### config.mk
export PLATFORM = asap7
export DESIGN_NAME = mm_access_arbiter
export DESIGN_NICKNAME = d
export VERILOG_FILES = /design/src/rtl/cache_pkg.sv /design/src/rtl/mm_access_arbiter_rr_picker.sv /design/src/rtl/mm_access_arbiter.sv
export SDC_FILE = /design/constraint.sdc
export NUM_CORES = 1
export LEC_CHECK = 0
export ABC_AREA = 1
export BUFFER_PORTS_ARGS = -buffer_cell BUFx2_ASAP7_75t_R
export CAP_MARGIN = 20
export CORE_MARGIN = 0.5
export CORE_UTILIZATION = 35
export CORNER = BC
export CTS_BUF_LIST = BUFx16f_ASAP7_75t_R
export CTS_CLUSTER_SIZE = 16
export DETAILED_ROUTE_END_ITERATION = 10
export SLEW_MARGIN = 20
export SYNTH_ARGS = -nofsm -noshare
export SYNTH_HDL_FRONTEND = slang
export SYNTH_SLANG_ARGS = --single-unit
### constraint.sdc
# times in ps, capacitances in fF
create_clock -name clk -period 335 [get_ports clk]
set_input_delay 16.75 -clock clk [delete_from_list [all_inputs] [get_ports clk]]
set_output_delay 16.75 -clock clk [all_outputs]
set_load 2 [all_outputs]
### src/rtl/cache_pkg.sv
// Shared cache/memory-side types: address and line widths, MESI state and the
// main-memory arbiter state encoding.
package cache_pkg;

    localparam int ADDR_W     = 32;
    localparam int DEF_LINE_W = 66;

    typedef logic [ADDR_W-1:0] Taddress;

    typedef enum logic [1:0] {
        MESI_I = 2'd0,
        MESI_S = 2'd1,
        MESI_E = 2'd2,
        MESI_M = 2'd3
    } Tmesi_state;

    typedef enum logic [1:0] {
        IDLE    = 2'd0,
        OWNED   = 2'd1,
        ACCESS  = 2'd2,
        RELEASE = 2'd3
    } Tarb_state;

endpackage

### src/rtl/mm_access_arbiter_rr_picker.sv
// Round-robin picker: first asserted request at or after the pointer, wrapping
// modulo NUM_REQ. Purely combinational.
module mm_access_arbiter_rr_picker #(
    parameter int NUM_REQ = 2,
    parameter int PTR_W   = (NUM_REQ > 1) ? $clog2(NUM_REQ) : 1
) (
    input  logic [NUM_REQ-1:0] req,
    input  logic [PTR_W-1:0]   ptr,
    output logic [NUM_REQ-1:0] winner,
    output logic [PTR_W-1:0]   winner_idx,
    output logic               valid
);

    // Scan from the pointer upward; the first hit locks out later candidates.
    always_comb begin
        int               sum_v;
        logic [PTR_W-1:0] idx_v;
        logic             hit_v;
        winner     = '0;
        winner_idx = '0;
        valid      = 1'b0;
        sum_v      = 0;
        idx_v      = '0;
        hit_v      = 1'b0;
        for (int k = 0; k < NUM_REQ; k++) begin
            sum_v          = int'(ptr) + k;
            sum_v          = (sum_v >= NUM_REQ) ? (sum_v - NUM_REQ) : sum_v;
            idx_v          = PTR_W'(sum_v);
            hit_v          = !valid && req[idx_v];
            winner[idx_v]  = winner[idx_v] | hit_v;
            winner_idx     = hit_v ? idx_v : winner_idx;
            valid          = valid | hit_v;
        end
    end

endmodule

### src/rtl/mm_access_arbiter.sv
// Main-memory line-port arbiter: round-robin ownership among NUM_REQ requesters,
// one read or write per start strobe, with ack timeout and idle-hold limit.
module mm_access_arbiter
    import cache_pkg::*;
#(
    parameter int NUM_REQ  = 2,
    parameter int LINE_W   = DEF_LINE_W,
    parameter int TIMEOUT  = 32,
    parameter int MAX_HOLD = 16
) (
    input  logic                              clk,
    input  logic                              reset,
    input  logic [NUM_REQ-1:0]                req,
    input  logic [NUM_REQ-1:0]                start,
    input  logic [NUM_REQ-1:0]                wr,
    input  logic [NUM_REQ-1:0][ADDR_W-1:0]    addr,
    input  logic [NUM_REQ-1:0][LINE_W-1:0]    wdata,
    output logic [NUM_REQ-1:0]                gnt,
    output logic [NUM_REQ-1:0]                done,
    output logic [NUM_REQ-1:0]                err,
    output logic [LINE_W-1:0]                 rdata,
    output Taddress                           mm_addr,
    output logic [LINE_W-1:0]                 mm_wdata,
    output logic                              mm_re,
    output logic                              mm_we,
    input  logic                              mm_ack,
    input  logic [LINE_W-1:0]                 mm_rdata
);

    localparam int PTR_W  = (NUM_REQ > 1) ? $clog2(NUM_REQ) : 1;
    localparam int HOLD_W = $clog2(MAX_HOLD + 1);
    localparam int TO_W   = (TIMEOUT > 1) ? $clog2(TIMEOUT) : 1;

    Tarb_state            st_r;
    logic [PTR_W-1:0]     owner_r;
    logic [PTR_W-1:0]     ptr_r;
    logic [HOLD_W-1:0]    hold_r;
    logic [TO_W-1:0]      to_r;
    logic                 wr_r;
    logic [NUM_REQ-1:0]   gnt_r;
    logic [NUM_REQ-1:0]   done_r;
    logic [NUM_REQ-1:0]   err_r;
    logic [LINE_W-1:0]    rdata_r;
    Taddress              mm_addr_r;
    logic [LINE_W-1:0]    mm_wdata_r;
    logic                 mm_re_r;
    logic                 mm_we_r;

    logic [PTR_W-1:0]     nxt_ptr_s;
    logic [PTR_W-1:0]     pick_ptr_s;
    logic [NUM_REQ-1:0]   pick_gnt_s;
    logic [PTR_W-1:0]     pick_idx_s;
    logic                 pick_vld_s;
    logic                 req_own_s;
    logic                 start_own_s;
    logic                 others_req_s;

    // In RELEASE the pointer is already advanced past the old owner, so a
    // waiting requester can be granted straight away (one dead cycle).
    assign nxt_ptr_s    = (owner_r == PTR_W'(NUM_REQ - 1)) ? '0 : owner_r + PTR_W'(1);
    assign pick_ptr_s   = (st_r == RELEASE) ? nxt_ptr_s : ptr_r;
    assign req_own_s    = |(req & gnt_r);
    assign start_own_s  = |(start & gnt_r);
    assign others_req_s = |(req & ~gnt_r);

    mm_access_arbiter_rr_picker #(
        .NUM_REQ (NUM_REQ),
        .PTR_W   (PTR_W)
    ) u_picker (
        .req        (req),
        .ptr        (pick_ptr_s),
        .winner     (pick_gnt_s),
        .winner_idx (pick_idx_s),
        .valid      (pick_vld_s)
    );

    // Ownership/access sequencer with all outputs registered.
    always_ff @(posedge clk) begin
        if (reset) begin
            st_r       <= IDLE;
            owner_r    <= '0;
            ptr_r      <= '0;
            hold_r     <= '0;
            to_r       <= '0;
            wr_r       <= 1'b0;
            gnt_r      <= '0;
            done_r     <= '0;
            err_r      <= '0;
            rdata_r    <= '0;
            mm_addr_r  <= '0;
            mm_wdata_r <= '0;
            mm_re_r    <= 1'b0;
            mm_we_r    <= 1'b0;
        end else begin
            done_r <= '0;
            err_r  <= '0;
            case (st_r)
                IDLE: begin
                    if (pick_vld_s) begin
                        gnt_r   <= pick_gnt_s;
                        owner_r <= pick_idx_s;
                        hold_r  <= '0;
                        st_r    <= OWNED;
                    end else begin
                        st_r <= IDLE;
                    end
                end
                OWNED: begin
                    if (!req_own_s) begin
                        gnt_r <= '0;
                        st_r  <= RELEASE;
                    end else if (start_own_s) begin
                        mm_addr_r  <= addr[owner_r];
                        mm_wdata_r <= wdata[owner_r];
                        wr_r       <= wr[owner_r];
                        mm_we_r    <= wr[owner_r];
                        mm_re_r    <= ~wr[owner_r];
                        to_r       <= '0;
                        hold_r     <= '0;
                        st_r       <= ACCESS;
                    end else if (hold_r == HOLD_W'(MAX_HOLD)) begin
                        gnt_r <= '0;
                        st_r  <= RELEASE;
                    end else if (others_req_s) begin
                        hold_r <= hold_r + HOLD_W'(1);
                    end else begin
                        hold_r <= hold_r;
                    end
                end
                ACCESS: begin
                    if (mm_ack) begin
                        mm_re_r <= 1'b0;
                        mm_we_r <= 1'b0;
                        done_r  <= gnt_r;
                        rdata_r <= wr_r ? rdata_r : mm_rdata;
                        if (req_own_s) begin
                            st_r <= OWNED;
                        end else begin
                            gnt_r <= '0;
                            st_r  <= RELEASE;
                        end
                    end else if (to_r == TO_W'(TIMEOUT - 1)) begin
                        mm_re_r <= 1'b0;
                        mm_we_r <= 1'b0;
                        err_r   <= gnt_r;
                        gnt_r   <= '0;
                        st_r    <= RELEASE;
                    end else begin
                        to_r <= to_r + TO_W'(1);
                    end
                end
                RELEASE: begin
                    ptr_r <= nxt_ptr_s;
                    if (pick_vld_s && (pick_idx_s != owner_r)) begin
                        gnt_r   <= pick_gnt_s;
                        owner_r <= pick_idx_s;
                        hold_r  <= '0;
                        st_r    <= OWNED;
                    end else begin
                        st_r <= IDLE;
                    end
                end
                default: begin
                    gnt_r   <= '0;
                    mm_re_r <= 1'b0;
                    mm_we_r <= 1'b0;
                    st_r    <= IDLE;
                end
            endcase
        end
    end

    assign gnt      = gnt_r;
    assign done     = done_r;
    assign err      = err_r;
    assign rdata    = rdata_r;
    assign mm_addr  = mm_addr_r;
    assign mm_wdata = mm_wdata_r;
    assign mm_re    = mm_re_r;
    assign mm_we    = mm_we_r;

endmodule

==> impl_results.md <==
- Die X: 20.7 um
- Dpl ws: 57.5 ps
- CTS Buf Count: 17
- H-Tree Depth: 4
- Worst r2r dst: mm_wdata[13]
- Antenna Violating Nets Remaining: 0
- Peak VDD IR: 5.73 mV
- Gr ovfl total: 0
- Cells after Synth: 1129
- Latest clock arrival within the worst-skew pair: 50 ps
- Outcome: completed
- Ys flop type: DFFHQNx1
- Crit-path slowest cell: DFFHQNx1
- Final hold violation count: 0
- Yosys reg bits: 187
- CTS tree: built
- DP Cell Count: 1637
- Area of the multi-input gates: 64.8 um^2
- I/O Pins: 443
- Critical path endpoint category: flip-flop
- Leak: 129 nW
- Synth unique cells: 32
- Worst clock skew: 6.22 ps
- Area Growth Syn to Fin: 35.5%
- Clock-pin slew on the worst setup and hold paths: 14 ps
- Fraction of the cycle the final worst path needs: 85.8%
- TritonRoute pass-1 iters: 4
- Reg2reg setup slack: 48 ps
- CP required: 377 ps
- Drt wl/cell: 2.06 um
- Chip height: 20.7 um
- Syn_area_per_cell: 0.120 um^2
- Initial DRC count: 222
- Clock Path Buffers: 2
- Async S/R FF share, synth: 0%
- Final Util: 48.2%
- GPL Wtd Cong: 0.563
- Vias per cell: 6.63
- Syn_nets: 1400
- Reg area: 54.5 um^2
- M2 Wirelength: 1410 um
- Critical path's largest stage delay: 68 ps
- Arr. time, crit path: 329 ps
- Starting Density: 35.6%
- Hold_ws: 3.79 ps
- Root buffer cell: BUFx16f
- Post-Syn Area: 136 um^2
- Sink Count: 187
- Crit path cell chain: INVx5 -> NAND2x2 -> NOR2x2 -> NAND2x2 -> INVx4 -> BUFx6f -> OA21x2 -> OA21x2
- Filler cell count: 1974
- Hold path endpoint: rdata[1]
- Total global-route track usage: 10.2%
- RSZ-0062 raised after global routing: no
- CP Class: flip-flop to flip-flop
- Setup TNS: 0 ps
- Largest net degree at the start of global routing: 75
- Core Region: 382 um^2
- Worst R2R Start: st_r[0]
- Ys Warns: 1
- Final nets: 1913
- Worst Hold Launch: mm_rdata[1]
- Hold path depth: 3
- Type of origin of the critical path: flip-flop
- DP HPWL: 2670 um
- Antenna cells: 0
- CP Max Fanout: 50
- DRC viols: 0
- Global-route wire length before repair: 5610 um
- Max Slew Vio Count: 0
- Setup WS post-layout: 47.6 ps
- Crit path time final: 287 ps
- Worst hold path class: input pin to flip-flop
- Port bufs: 442
- M3 WL: 1710 um
- Total Wirelength: 3710 um
- Die Area: 429 um^2
- Worst R2R Path Depth: 8
- Final Non-Filler Cells: 1799
- M4 WL: 331 um
- Via Count: 11900
- Vias in the first global route: 11300
- Fmax: 3480 MHz
- # rows: 72
- Fraction of layout cells with a size suffix above 1: 61.2%
- PwrDens: 16600 nW/um^2
- Max-Cap Viols: 0
- Register area share after synthesis: 40.1%
- Final Setup Violations: 0
- Worst-Margin Slew: 143 ps
- Max_slew headroom: 55.3%
## cell type report
class,instances,area share [%]
repair buffers,589,23.6
multi-input cells,645,35.2
well taps,144,2.28
flip-flops and latches,187,29.6
clock inverters,11,0.705
clock buffers,21,3.66
inverters,202,4.94
## repair_timing
action,4_1_cts,5_1_grt
endpoints found under the hold margin,137,1
setup buffers,0,0
hold buffers,129,1
resized for setup,0,0
## sequential cells by signal, indices dropped and copies added, names as in the netlist, 2 cells and up
| name | count |
|---|---|
| done | 2 |
| err | 2 |
| gnt | 2 |
| hold_r | 5 |
| mm_addr | 32 |
| mm_wdata | 66 |
| rdata | 66 |
| st_r | 2 |
| to_r | 5 |
## metal layers
layer	global-route usage (%)	vias to the layer above
M2	22.4	6068
M7	0	-
M6	0	0
M1	-	4774
M4	3.86	319
M3	20.0	773
M5	4.10	2
## worst max-delay path: cells and delay by family (launching register included)
kind / cells / cell delay (ps)
AND/OR/NAND/NOR: 3 / 67
flip-flops: 1 / 68
buffers and inverters: 3 / 78
AO/OA/AOI/OAI: 2 / 39
## synthesized netlist by cell type (8+ instances only)
cell,n,area share (%)
OA21x2,198,15
INVx1,194,6.2
DFFHQNx1,187,40
AND2x2,107,6.9
AO21x1,104,6.7
BUFx2,83,4.5
OA211x2,67,5.8
OR4x1,67,5.0
OAI21x1,18,1.5
AOI21x1,17,1.5
NAND2x1,16,1.0
AND3x1,15,0.97
NOR2x1,8,0.51
## worst max-delay path by stage
stage | from | end | slack, ps | depth (start not counted)
after floorplan | st_r[0] | mm_wdata[39] | 148 | 8
after global placement | st_r[0] | mm_wdata[13] | 62 | 8
after detailed placement | st_r[0] | mm_wdata[17] | 57 | 8
after CTS | st_r[0] | mm_wdata[63] | 58 | 8
after global routing | st_r[0] | mm_wdata[18] | 37 | 8
final | st_r[0] | mm_wdata[13] | 48 | 8
## placed cells by master, fill, tap and decap left out, types with 2 or more instances in the layout
cell,n
OAI21x1,18
AO21x1,104
AND4x1,2
INVx5,2
CKINVDCx5p33,2
OA211x2,67
BUFx2,572
NOR3x1,2
AND3x1,15
DFFHQNx1,186
INVx2,7
INVx1,194
AND2x2,107
AOI22x1,2
NOR2x2,5
OA21x2,198
AO22x1,2
BUFx3,12
AOI21x1,17
INVx3,5
BUFx16f,21
NAND3x1,6
NAND2x1,16
OR3x1,2
NOR2x1,8
OR4x1,67
BUFx6f,5
INVx4,2
NAND2x2,3
## report_power, final
part	internal (mW)	switching [mW]
logic	0.489	0.533
registers	1.02	0.0455
clock network	0.588	0.379
## cells by family (layout without fill, tap and decap cells)
kind of cell	after synthesis	count (layout)	synth area share, %
compound gates	410	410	31.0
buf+inv	297	823	12.2
simple gates	234	234	16.6
flops	187	187	40.1
xor+xnor	1	1	0.118
## per-stage QoR
| stage | power [mW] | instance area (um^2) |
|---|---|---|
| after floorplan | 1.87 | 136 |
| after global placement | 2.08 | 167 |
| after detailed placement | 2.07 | 167 |
| after CTS | 3.07 | 184 |
| after global routing | 3.13 | 184 |
| final | 3.05 | 184 |
(Power assumes the default switching activity.)
